$ cat src/rtl/sync_ram.sv
// sync_ram: single-port synchronous RAM behind valid/ready request and
// response channels, with per-lane write masks, read-before-write responses,
// out-of-range detection and a word-per-cycle hardware clear sequencer.
module sync_ram #(
    parameter int unsigned word_size   = 20,
    parameter int unsigned word_amount = 30,
    parameter int unsigned lane_size   = 4,
    localparam int unsigned addr_w     = (word_amount > 1) ? $clog2(word_amount) : 1,
    localparam int unsigned lanes      = word_size / lane_size
) (
    input  logic                 clk,
    input  logic                 rst_n,
    input  logic                 clr,
    input  logic                 req_valid,
    output logic                 req_ready,
    input  logic                 req_op,
    input  logic [addr_w-1:0]    req_addr,
    input  logic [word_size-1:0] req_wdata,
    input  logic [lanes-1:0]     req_wmask,
    output logic                 rsp_valid,
    input  logic                 rsp_ready,
    output logic [word_size-1:0] rsp_rdata,
    output logic                 rsp_err,
    output logic                 busy
);

    // Reject lane geometries that do not tile the word exactly.
    if (lane_size == 0 || (word_size % lane_size) != 0) begin : g_bad_lanes
        $error("sync_ram: word_size must be a non-zero multiple of lane_size");
    end

    localparam logic [addr_w-1:0] last_ptr = addr_w'(word_amount - 1);

    typedef enum logic {
        CLEAR = 1'b0,
        IDLE  = 1'b1
    } state_t;

    state_t               state;
    logic [addr_w-1:0]    clr_ptr;
    logic [word_size-1:0] mem [word_amount];

    logic                 in_range;
    logic                 accept;
    logic                 stalled;
    logic [word_size-1:0] old_word;
    logic [word_size-1:0] mask_bits;
    logic [word_size-1:0] new_word;

    // Expand the per-lane write enables to a per-bit mask.
    for (genvar i = 0; i < int'(lanes); i++) begin : g_mask
        assign mask_bits[i*lane_size +: lane_size] = {lane_size{req_wmask[i]}};
    end

    assign in_range  = (32'(req_addr) < word_amount);
    assign stalled   = rsp_valid && !rsp_ready;
    assign req_ready = (state == IDLE) && !clr && !stalled;
    assign accept    = req_valid && req_ready;
    assign busy      = (state == CLEAR);
    assign old_word  = in_range ? mem[req_addr] : '0;
    assign new_word  = (old_word & ~mask_bits) | (req_wdata & mask_bits);

    // Control FSM, clear pointer and response registers.
    always_ff @(posedge clk or negedge rst_n) begin
        if (!rst_n) begin
            state     <= CLEAR;
            clr_ptr   <= '0;
            rsp_valid <= 1'b0;
            rsp_rdata <= '0;
            rsp_err   <= 1'b0;
        end else begin
            case (state)
                CLEAR: begin
                    if (rsp_ready) begin
                        rsp_valid <= 1'b0;
                    end
                    if (clr_ptr == last_ptr) begin
                        state   <= IDLE;
                        clr_ptr <= '0;
                    end else begin
                        clr_ptr <= clr_ptr + addr_w'(1);
                    end
                end
                IDLE: begin
                    if (accept) begin
                        rsp_valid <= 1'b1;
                        rsp_rdata <= old_word;
                        rsp_err   <= !in_range;
                    end else if (rsp_ready) begin
                        rsp_valid <= 1'b0;
                    end
                    // A stalled response must drain before a clear may start.
                    if (clr && !stalled) begin
                        state   <= CLEAR;
                        clr_ptr <= '0;
                    end
                end
                default: begin
                    state   <= CLEAR;
                    clr_ptr <= '0;
                end
            endcase
        end
    end

    // Storage array: clear writes zeros, accepted in-range writes merge lanes.
    always_ff @(posedge clk) begin
        if (state == CLEAR) begin
            mem[clr_ptr] <= '0;
        end else if (accept && req_op && in_range) begin
            mem[req_addr] <= new_word;
        end
    end

endmodule

$ cat config.mk
export PLATFORM = asap7
export DESIGN_NAME = sync_ram
export DESIGN_NICKNAME = d
export VERILOG_FILES = /design/src/rtl/sync_ram.sv
export SDC_FILE = /design/constraint.sdc
export NUM_CORES = 1
export LEC_CHECK = 0
export ABC_AREA = 1
export BUFFER_PORTS_ARGS = -buffer_cell BUFx2_ASAP7_75t_R
export CAP_MARGIN = 20
export CORE_UTILIZATION = 49
export CORNER = BC
export DETAILED_ROUTE_END_ITERATION = 10
export PLACE_DENSITY = 0.67
export SLEW_MARGIN = 10
export SYNTH_ARGS = -nofsm -noshare
export SYNTH_HDL_FRONTEND = slang
export SYNTH_SLANG_ARGS = --single-unit
$ cat constraint.sdc
# times in ps, capacitances in fF
create_clock -name clk -period 450 [get_ports clk]
set_clock_uncertainty 10 [all_clocks]
set_input_delay 135 -clock clk [delete_from_list [all_inputs] [get_ports clk]]
set_output_delay 135 -clock clk [all_outputs]
set_load 5 [all_outputs]
# [Yosys cells after proc, flatten, opt, wreduce, memory -nomap -nowiden]
# Memory sizes are Yosys's and may differ from the RTL's.
# Index checks and enable logic that the tools add are counted.
[classes] addsub=1 n_lt_le_gt_ge=1 eq_ne=2 n_mux=17 n_bitwise=5 n_reduce_logical=13
[ops] cell="AND 20 bit" n=2
[ops] cell="two-way mux 20 bit" n=2
[ops] cell="NOT 20 bit" n=1
[ops] cell="OR 20 bit" n=1
[ops] cell="OR reduction 20 bit" n=1
[ops] cell="two-way mux 5 bit" n=3
[ops] cell="one-hot mux 5 bit (2 select lines)" n=1
[ops] cell="two-way mux 1 bit" n=9
[ops] cell="logical AND 1 bit" n=7
[ops] cell="adder 5 x 1 -> 5 bit (second input constant)" n=1
[ops] cell="equality test 5 bit (second input constant)" n=1
[ops] cell="less-than comparator 5 bit (second input constant)" n=1
[ops] cell="zero test 1 bit" n=4
[ops] cell="one-hot mux 1 bit (2 select lines)" n=2
[ops] cell="!= test 2 x 1 -> 1 bit (second input constant)" n=1
[ops] cell="AND reduction 2 bit" n=1
[ops] cell="NOT 1 bit" n=1
[word_totals] ff_bits=28 ramBits=600 inputBits=36 out_inout_bits=24 wordCells=45 memories=1
[memory_table] name="mem" depth=30 word_bits=20 read_ports=1 rd_clocked_by_memory_dff=0 write_ports=1 line_no="41" text="logic [word_size-1:0] mem [word_amount];"

# [Logic depth before layout (Yosys ltp)]
# Gate-level depths: netlist of the first run.
[depth] word_depth=12 ltp_mapped=14 ltp_nobuf=11

# [Worst setup path before layout of the first run]
# OpenSTA, ideal clock, no wires.
[synth_timing] kind="input port to flip-flop" startpoint="input req_addr[4]" endpoint="memory mem[0][15]" setup_time_ps=14.4 arrival_ps=359.3 t_required_ps=425.6 slack_ps=66.3 stages=13 path_buffers=4 path_cell_list="BUFx6f -> INVx5 -> OR3x1 -> BUFx6f -> INVx4 -> OAI21x1 -> NAND3x2 -> NOR2x1 -> INVx1 -> BUFx3 -> BUFx2 -> OAI21x1 -> OAI21x1"
[synth_via] elab_chain_cells=7 word_cells_on_any_way=13 classes_between="order compare: 1; mux: 7; bitwise: 2; reduce/logical: 2; memory: 1"
[synth_lines] item="from (decl)" line_no="17" text="input logic [addr_w-1:0] req_addr,"
[synth_lines] item="less-than comparator 5 bit" line_no="55" text="assign in_range = (32'(req_addr) < word_amount);"
[synth_lines] item="logical AND 1 bit" line_no="110" text="end else if (accept && req_op && in_range) begin"
[synth_lines] item="two-way mux 1 bit" line_no="110"
[synth_lines] item="two-way mux 1 bit" line_no="108" text="if (state == CLEAR) begin"
[synth_lines] item="two-way mux 1 bit (not written as such)" line_no="111" text="mem[req_addr] <= new_word;"
[synth_lines] item="OR reduction 20 bit (no source line)"
[synth_lines] item="two-way mux 20 bit (no source line), or another cell as far along"
[synth_lines] item="to (decl)" line_no="41"
# Several ways; a longest one is shown, not always the timed one.

# [Worst setup path after layout of the first run]
[layout_timing] startpoint="input req_addr[1]" endpoint="memory mem[22][9]"
# The elaborated chain is that of the path after synthesis.

==> flow_metrics.env, run 1 <==
export IMPL_pwr_density_cell_nw_per_um2=14700
export IMPL_drive_above_1_share=0.157
export IMPL_fin_crit_ps=399
export IMPL_ys_async_sr_fraction=0.0446
export IMPL_wl_m3_mm=6.01
export IMPL_ant_nets=0
export IMPL_tns_ps=0
export IMPL_finalCritPeriodShare=0.887
export IMPL_synth_seq_cells=628
export IMPL_fmax_mhz=2510
export IMPL_syn_area_per_cell_um2=0.126
export IMPL_cp_data_required_time_ps=500
export IMPL_synthTopCellsByArea="DFFHQNx1 34%, OAI21x1 25%, AOI21x1 11%"
export IMPL_total_leakage_power_nw=329
export IMPL_grt_overflow=0
export IMPL_yosysWarnings=1
export IMPL_dp_hpwl_mm=8.50
export IMPL_grt_pass1_wl_mm=18.3
export IMPL_drc=0
export IMPL_cts_sinks=628
export IMPL_die_h_um=34.5
export IMPL_cts_tree="done"
export IMPL_most_common_layout_cells="1093 x OAI21x1, 646 x INVx1, 600 x DFFHQNx1, 467 x AOI21x1, 190 x NAND2x1"
export IMPL_clkTransAtPathRegs_ps=14
export IMPL_cts_buffers=35
export IMPL_worst_slack_ps=51.1
export IMPL_nFillCells=5532
export IMPL_status="complete, no violations"
export IMPL_cts_setup_buffers=0
export IMPL_ios=60
export IMPL_pre_cts_slack_ps=-7.11
export IMPL_synth_top_area_frac=0.338
export IMPL_ff_latch_area_um2=186
export IMPL_vdd_drop_max_mv=7.63
export IMPL_synth_cell_area_um2=518
export IMPL_final_cell_count_no_fill=4433
export IMPL_rsz0062_at_grt="false"
export IMPL_port_buffers=59
export IMPL_place_inst=4372
export IMPL_start_util=0.493
export IMPL_drt_initial_drc_count=519
export IMPL_gp_congestion=0.587
export IMPL_arrival_ps=449
export IMPL_postCtsHoldBufs=0
export IMPL_crit_type="input pin to flip-flop"
export IMPL_finalSetupViolCount=0
export IMPL_holdCritPathClass="flip-flop to flip-flop"
export IMPL_drt_m2_wl_mm=4.86
export IMPL_grt_max_degree=94
export IMPL_vias_per_cell=7.97
export IMPL_nets=4144
export IMPL_synth_largest_area_cell="DFFHQNx1"
export IMPL_drt_pass1_iter_count=4
export IMPL_relSlewSlack=0.188
export IMPL_utilization=0.520
export IMPL_ctsHtreeMaxLevel=2
export IMPL_slew_viol_final=0
export IMPL_rows=120
export IMPL_yosysUniqueCellTypes=35
export IMPL_routed_wl_mm=12.2
export IMPL_end_kind="flip-flop"
export IMPL_area_delta_synth_final_pct=5.47
export IMPL_clockBufferDepth=3
export IMPL_netlist_instances=4099
export IMPL_seq_area_frac_synth=0.358
export IMPL_design_area_um2=546
export IMPL_start_kind="input pin"
export IMPL_dieArea_um2=1190
export IMPL_final_common_cell="OAI21x1"
export IMPL_wl_per_cell_um=2.75
export IMPL_tightestPinTransition_ps=260
export IMPL_cts_root_buffer="BUFx8"
export IMPL_grt_usage=0.123
export IMPL_wl_m4_mm=1.19
export IMPL_vias=35346
export IMPL_final_hold_violation_count=0
export IMPL_core_um2=1050
export IMPL_ys_flop_type="DFFHQNx1"
export IMPL_critPathMaxFanout=93
export IMPL_post_cts_resized=0
export IMPL_die_w_um=34.5
export IMPL_multiInputGateArea_um2=274
export IMPL_num_antenna_cells=0
export IMPL_placed_cell_area_um2=531
export IMPL_drv_cap=0
export IMPL_clock_latency_ps=77
export IMPL_first_global_vias=30499
path summary, 6_finish.rpt:
path,startpoint,endpoint,slack (ps),cells after the start
max,req_addr[1],mem[22][9]$_DFFE_PP_,51,11
min,mem[1][4]$_DFFE_PP_,mem[1][4]$_DFFE_PP_,32,3
max reg2reg,state$_DFF_PN0_,mem[6][3]$_DFFE_PP_,85,11
min reg2reg,mem[1][4]$_DFFE_PP_,mem[1][4]$_DFFE_PP_,32,3
max in group asynchronous,rst_n,rsp_valid$_DFF_PN0_,318,1
min in group asynchronous,rst_n,rsp_rdata[18]$_DFFE_PN0P_,56,1
logic make-up after synthesis:
family / count (synthesis) / synth area share
other: 1 / 0.0000844
AOI/OAI and AO/OA: 1873 / 0.424
buffers and inverters: 1035 / 0.114
and+or+nand+nor: 560 / 0.102
DFF: 628 / 0.358
xor gates and xnor gates: 2 / 0.000619
worst max-delay path, cell delays in order:
cell     delay, ps
BUFx4           26
BUFx24          29
OA21x2          50
AOI21x1         11
OAI21x1         12
NAND2x1         13
AOI21x1         13
OAI21x1         14
NAND2x1         19
BUFx6f          23
AOI21x1         12
state kept, by name, summed over array words and instances (netlist names):
| register | cells |
|---|---|
| mem | 600 |
| rsp_rdata | 20 |
| clr_ptr | 5 |
| rsp_err | 1 |
| rsp_valid | 1 |
| state | 1 |
cell type report:
| class | count | share of cell area |
|---|---|---|
| Multi-Input combinational cell | 2435 | 0.501 |
| Sequential cell | 628 | 0.340 |
| Timing Repair Buffer | 293 | 0.0572 |
| Inverter | 687 | 0.0566 |
| Clock buffer | 52 | 0.0244 |
| Tap cell | 301 | 0.0161 |
| Clock inverter | 9 | 0.00299 |
| Tie cell | 28 | 0.00224 |
stage by stage:
step | total power [W] | hold slack (ps)
after detailed placement | 0.00647 | 31.7
final | 0.00804 | 31.7
after CTS | 0.00805 | 32.0
after global routing | 0.00826 | 33.6
after floorplan | 0.00597 | 30.7
after global placement | 0.00645 | 31.3
per-layer routing:
metal / vias up / part of all wire / global-route usage
M7: - / 0 / 0
M6: 0 / 0 / 0
M5: 0 / 0.013 / 0.0122
M4: 123 / 0.097 / 0.0251
M3: 1763 / 0.49 / 0.251
M2: 20188 / 0.40 / 0.308
M1: 13272 / - / -
cells in the mapped netlist, types with 6 or more instances:
master	instances
NAND3x1	7
DFFASRHQNx1	28
OAI21x1	1093
NAND2x2	38
INVx3	6
AND2x2	114
BUFx2	260
NOR2x2	11
OA21x2	77
DFFHQNx1	600
AOI211x1	102
INVx1	651
BUFx6f	28
AOI21x1	467
INVx2	27
BUFx3	50
NOR2x1	185
AO21x1	126
NAND2x1	197
report_power, final:
part | switching, W | leakage [nW] | total (W) | internal (W)
Combinational | 0.00245 | 215 | 0.00341 | 0.000957
Sequential | 0.000193 | 100 | 0.00300 | 0.00280
Clock | 0.000793 | 14.0 | 0.00164 | 0.000845
Total | 0.00344 | 329 | 0.00804 | 0.00460
(Power assumes the default switching activity.)
==> inputs of run 2 (changes only) <==
--- a/config.mk
+++ b/config.mk
@@ -5,7 +5,6 @@
 export SDC_FILE = /design/constraint.sdc
 export NUM_CORES = 1
 export LEC_CHECK = 0
-export ABC_AREA = 1
 export BUFFER_PORTS_ARGS = -buffer_cell BUFx2_ASAP7_75t_R
 export CAP_MARGIN = 20
 export CORE_UTILIZATION = 49
==> flow_metrics.env, run 2 <==
export IMPL_r2r_start="state$_DFF_PN0_"
export IMPL_seq_area_frac_synth=0.423
export IMPL_num_antenna_cells=0
export IMPL_synthTopCellsByArea="DFFHQNx1 40%, AO21x1 14%, NOR2x1 12%"
export IMPL_die_h_um=31.9
export IMPL_finalSetupViolCount=0
export IMPL_postCtsHoldBufs=0
export IMPL_synth_largest_area_cell="DFFHQNx1"
export IMPL_hold_path_depth=1
export IMPL_ant_nets=0
export IMPL_end_kind="flip-flop"
export IMPL_fmax_mhz=2670
export IMPL_yosys_top_cells_count="692 x AO21x1, 614 x NOR2x1, 600 x DFFHQNx1, 184 x AND2x2, 161 x BUFx2"
export IMPL_largestRegisters="mem (600), rsp_rdata (20), clr_ptr (5)"
export IMPL_dp_hpwl_mm=7.01
export IMPL_grt_overflow=0
export IMPL_core_um2=887
export IMPL_slowest_stage="OA211x2"
export IMPL_arrival_ps=425
export IMPL_grt_usage=0.118
export IMPL_start_util=0.495
export IMPL_cts_setup_buffers=0
export IMPL_vias=29828
export IMPL_first_global_vias=26274
export IMPL_rows=110
export IMPL_cts_sinks=628
export IMPL_slew_viol_final=0
export IMPL_min_from="rsp_rdata[6]$_DFFE_PN0P_"
export IMPL_pwr_density_cell_nw_per_um2=20900
export IMPL_synth_top_area_frac=0.398
export IMPL_post_cts_resized=0
export IMPL_netlist_instances=3358
export IMPL_grt_max_degree=63
export IMPL_crit_chain="BUFx4, BUFx6f, AND2x2, AO21x1, AOI221x1, AO211x2, AO21x1, OA211x2, AO21x2"
export IMPL_ys_async_sr_fraction=0.0446
export IMPL_ys_flop_type="DFFHQNx1"
export IMPL_start_kind="input pin"
export IMPL_place_inst=3569
export IMPL_critPathMaxFanout=50
export IMPL_most_common_layout_cells="692 x AO21x1, 614 x NOR2x1, 600 x DFFHQNx1, 184 x AND2x2, 150 x INVx1"
export IMPL_holdCritPathClass="flip-flop to flip-flop"
export IMPL_die_w_um=31.9
export IMPL_fin_crit_ps=375
export IMPL_relSlewSlack=0.513
export IMPL_cp_common_cell="AO21x1"
export IMPL_syn_area_per_cell_um2=0.131
export IMPL_final_cell_count_no_fill=3631
export IMPL_area_delta_synth_final_pct=4.07
export IMPL_ios=60
export IMPL_r2r_end="mem[27][11]$_DFFE_PP_"
export IMPL_vdd_drop_max_mv=5.09
export IMPL_critical_path_buf_inv_count=2
export IMPL_synth_seq_cells=628
export IMPL_cp_data_required_time_ps=500
export IMPL_drt_pass1_iter_count=4
export IMPL_drive_above_1_share=0.237
export IMPL_vias_per_cell=8.21
export IMPL_dieArea_um2=1020
export IMPL_ctsHtreeMaxLevel=2
export IMPL_largest_reg_flops=600
export IMPL_drt_initial_drc_count=844
export IMPL_nets=3365
export IMPL_port_buffers=59
export IMPL_status="complete, no violations"
export IMPL_final_common_cell="AO21x1"
export IMPL_yosysWarnings=1
export IMPL_yosysUniqueCellTypes=43
export IMPL_cts_buffers=34
export IMPL_clockBufferDepth=3
export IMPL_routed_wl_mm=10.4
export IMPL_crit_type="input pin to flip-flop"
export IMPL_reg2reg_setup_slack_ps=100
export IMPL_total_leakage_power_nw=284
export IMPL_tns_ps=0
export IMPL_cts_root_buffer="BUFx8"
export IMPL_whs_endpoint="rsp_rdata[6]$_DFFE_PN0P_"
export IMPL_rsz0062_at_grt="false"
export IMPL_tightestPinTransition_ps=156
export IMPL_synth_most_common_cell="AO21x1"
export IMPL_cpLargestDelayFamily="compound AO/OA/AOI/OAI gates"
export IMPL_cts_tree="done"
export IMPL_clkTransAtPathRegs_ps=14
export IMPL_grt_pass1_wl_mm=15.3
export IMPL_gp_congestion=0.593
export IMPL_slowest_delay_ps=52
export IMPL_final_hold_violation_count=0
export IMPL_drv_cap=0
export IMPL_clock_latency_ps=73
export IMPL_r2r_cells=8
export IMPL_top_register="mem"
export IMPL_synth_cell_area_um2=439
export IMPL_drc=0
export IMPL_wl_per_cell_um=2.86
export IMPL_finalCritPeriodShare=0.834
==> run 2: how the worst max path moves through the flow <==
stage / startpoint / end / cells past startpoint
2_1_floorplan: req_addr[1] / mem[12][13]$_DFFE_PP_ / 10
3_5_place_dp: req_addr[2] / mem[24][11]$_DFFE_PP_ / 9
3_3_place_gp: req_addr[2] / mem[24][11]$_DFFE_PP_ / 9
4_1_cts: state$_DFF_PN0_ / req_ready / 3
6_report: req_addr[1] / mem[16][15]$_DFFE_PP_ / 9
5_1_grt: req_addr[1] / mem[2][1]$_DFFE_PP_ / 8
==> run 2: stage by stage <==
stage          setup WS, ps   util  cell area, um2  hold slack [ps]  total power [W]
6_report               74.9  0.515             457             28.5          0.00957
5_1_grt                75.2  0.515             457             29.7          0.00981
4_1_cts                90.1  0.515             457             28.9          0.00956
3_5_place_dp           11.4  0.499             442             28.1          0.00797
3_3_place_gp           11.6  0.499             442             27.9          0.00792
2_1_floorplan          91.4      -             440             26.9          0.00763
==> run 2: layout make-up <==
type | instances | area, um2
Timing Repair Buffer | 217 | 21.4
Inverter | 153 | 6.77
Sequential cell | 628 | 186
Clock buffer | 53 | 13.8
Fill cell | 4457 | 430
Tap cell | 276 | 8.05
Multi-Input combinational cell | 2267 | 219
Tie cell | 28 | 1.22
Clock inverter | 9 | 0.991
==> run 2: report_power, final <==
| group | switching [W] | internal (W) | leakage [nW] | total [W] |
|---|---|---|---|---|
| sequential | 0.000775 | 0.00394 | 96.6 | 0.00471 |
| clock | 0.000765 | 0.000869 | 14.2 | 0.00163 |
| combinational | 0.00144 | 0.00178 | 173 | 0.00322 |
==> run 2: worst register-to-register path, stage by stage, from the launching register on <==
cell and delay, ps:
DFFASRHQNx1 71, NOR2x1 26, AND4x1 51, AO21x1 38, AND2x2 29, AND4x1 54
BUFx3 35, NOR2x1 13, AO21x1 16
==> run 2: logic make-up after synthesis <==
| kind of cell | after synthesis | share of synthesized area |
|---|---|---|
| compound gates | 1137 | 0.272 |
| simple gates | 1129 | 0.227 |
| flops | 628 | 0.423 |
| buf+inv | 462 | 0.0782 |
| xor+xnor | 1 | 0.000365 |
| other cells | 1 | 0.0000996 |
==> run 2: per-layer routing <==
layer / share of wire / routed length (um) / GRT usage
M6: 0 / 0 / 0
M2: 0.40 / 4140 / 0.297
M5: 0.013 / 138 / 0.0128
M7: 0 / 0 / 0
M3: 0.48 / 5020 / 0.241
M4: 0.10 / 1090 / 0.0242
==> inputs of run 3 (changes only) <==
--- a/config.mk
+++ b/config.mk
@@ -5,12 +5,13 @@
 export SDC_FILE = /design/constraint.sdc
 export NUM_CORES = 1
 export LEC_CHECK = 0
+export ABC_AREA = 1
 export BUFFER_PORTS_ARGS = -buffer_cell BUFx2_ASAP7_75t_R
 export CAP_MARGIN = 20
 export CORE_UTILIZATION = 49
 export CORNER = BC
 export DETAILED_ROUTE_END_ITERATION = 10
-export PLACE_DENSITY = 0.67
+export PLACE_DENSITY = 0.69
 export SLEW_MARGIN = 10
 export SYNTH_ARGS = -nofsm -noshare
 export SYNTH_HDL_FRONTEND = slang
==> constraint.sdc (replaced) <==
# times in ps, capacitances in fF
create_clock -name clk -period 330 [get_ports clk]
set_clock_uncertainty 10 [all_clocks]
set_input_delay 99 -clock clk [delete_from_list [all_inputs] [get_ports clk]]
set_output_delay 99 -clock clk [all_outputs]
set_load 5 [all_outputs]
==> flow_metrics.env, run 3 (same netlist as run 1, synthesis figures left out) <==
export IMPL_grt_overflow=0
export IMPL_end_kind="flip-flop"
export IMPL_drive_above_1_share=0.206
export IMPL_critPathMaxFanout=8
export IMPL_postCtsHoldBufs=0
export IMPL_total_leakage_power_nw=366
export IMPL_cts_sinks=628
export IMPL_drv_cap=0
export IMPL_wl_per_cell_um=2.69
export IMPL_wl_m4_mm=1.31
export IMPL_ff_latch_area_um2=186
export IMPL_vdd_drop_max_mv=10.3
export IMPL_rows=120
export IMPL_finalCritPeriodShare=0.969
export IMPL_wl_m3_mm=6.20
export IMPL_arrival_ps=371
export IMPL_vias_per_cell=7.83
export IMPL_first_global_vias=31795
export IMPL_final_hold_violation_count=0
export IMPL_hold_ws_ps=16.6
export IMPL_power_total_w=0.0115
export IMPL_grt_max_degree=31
export IMPL_clockBufferDepth=3
export IMPL_pwr_density_cell_nw_per_um2=19900
export IMPL_drc=0
export IMPL_utilization=0.548
export IMPL_drt_m2_wl_mm=4.90
export IMPL_cts_setup_buffers=0
export IMPL_slowest_stage="DFFASRHQNx1"
export IMPL_vias=36705
export IMPL_cts_root_buffer="BUFx8"
export IMPL_grt_usage=0.127
export IMPL_die_h_um=34.5
export IMPL_post_cts_resized=0
export IMPL_ctsHtreeMaxLevel=2
export IMPL_most_common_layout_cells="1093 x OAI21x1, 646 x INVx1, 600 x DFFHQNx1, 467 x AOI21x1, 253 x BUFx3"
export IMPL_nFillCells=5419
export IMPL_routed_wl_mm=12.6
export IMPL_relSlewSlack=0.491
export IMPL_start_util=0.493
export IMPL_gp_congestion=0.594
export IMPL_clock_latency_ps=78
export IMPL_tightestPinTransition_ps=163
export IMPL_area_delta_synth_final_pct=11.2
export IMPL_multiInputGateArea_um2=274
export IMPL_start_kind="flip-flop"
export IMPL_status="complete, no violations"
export IMPL_cp_common_cell="NAND2x2"
export IMPL_cpLargestDelayFamily="simple AND/OR/NAND/NOR gates"
export IMPL_core_um2=1050
export IMPL_top_register="mem"
export IMPL_num_antenna_cells=0
export IMPL_port_buffers=59
export IMPL_die_w_um=34.5
export IMPL_cts_tree="done"
export IMPL_ant_nets=0
export IMPL_cts_buffers=34
export IMPL_slowest_delay_ps=66
export IMPL_grt_pass1_wl_mm=18.9
export IMPL_finalSetupViolCount=0
export IMPL_drt_pass1_iter_count=4
export IMPL_crit_chain="NOR2x2, NAND2x2, NOR3x2, NAND2x2, NAND2x1, OAI21x1, BUFx6f, NOR2x2, NAND2x2, INVx2, AOI21x1"
export IMPL_ios=60
export IMPL_final_common_cell="OAI21x1"
export IMPL_fin_crit_ps=320
export IMPL_slew_viol_final=0
export IMPL_holdCritPathClass="input pin to async pin"
export IMPL_nets=4394
export IMPL_fmax_mhz=3130
export IMPL_critical_path_buf_inv_count=2
export IMPL_clkTransAtPathRegs_ps=30
export IMPL_cp_data_required_time_ps=382
export IMPL_crit_type="flip-flop to flip-flop"
export IMPL_largest_reg_flops=600
export IMPL_drt_initial_drc_count=582
export IMPL_dp_hpwl_mm=9.52
export IMPL_largestRegisters="mem (600), rsp_rdata (20), clr_ptr (5)"
export IMPL_rsz0062_at_grt="false"
export IMPL_dieArea_um2=1190
[run 3: report_power, final]
group          leakage (nW)  internal [W]  switching [W]
Combinational           252       0.00172        0.00347
Sequential              100       0.00382       0.000263
Clock                  13.7       0.00114        0.00106
[run 3: worst paths after layout]
kind,start,to,slack [ps],depth (start not counted)
max in group asynchronous,rst_n,rsp_rdata[15]$_DFFE_PN0P_,231,1
min in group clk,mem[1][4]$_DFFE_PP_,mem[1][4]$_DFFE_PP_,32,3
worst min-delay path,rst_n,rsp_rdata[1]$_DFFE_PN0P_,17,1
worst min register to register,mem[1][4]$_DFFE_PP_,mem[1][4]$_DFFE_PP_,32,3
worst max register to register,state$_DFF_PN0_,mem[5][3]$_DFFE_PP_,10,11
worst max-delay path,state$_DFF_PN0_,mem[5][3]$_DFFE_PP_,10,11
[run 3: area by class of cell]
cell class | count | share of cell area
clock buffer | 54 | 0.0234
clock inverter | 8 | 0.00162
inverter | 687 | 0.0541
multi-input combinational | 2435 | 0.475
sequential | 628 | 0.322
tap | 301 | 0.0152
tie | 28 | 0.00213
timing repair buffer | 544 | 0.106
[run 3: per-layer routing]
| layer | vias to the layer above | track usage | part of all wire |
|---|---|---|---|
| M7 | - | 0 | 0 |
| M6 | 0 | 0 | 0 |
| M5 | 0 | 0.0157 | 0.016 |
| M4 | 127 | 0.0228 | 0.10 |
| M3 | 1992 | 0.260 | 0.49 |
| M2 | 20811 | 0.318 | 0.39 |
| M1 | 13775 | - | - |
[run 3: through the flow]
step,TNS (ps),cell area [um2],instances,setup slack [ps]
after floorplan,-1504,521,4126,-8.32
after global placement,-17288,562,4623,-35.8
after detailed placement,-18386,562,4623,-39.2
after CTS,0,576,4685,7.89
after global routing,0,576,4685,0.396
final,0,576,4685,10.3
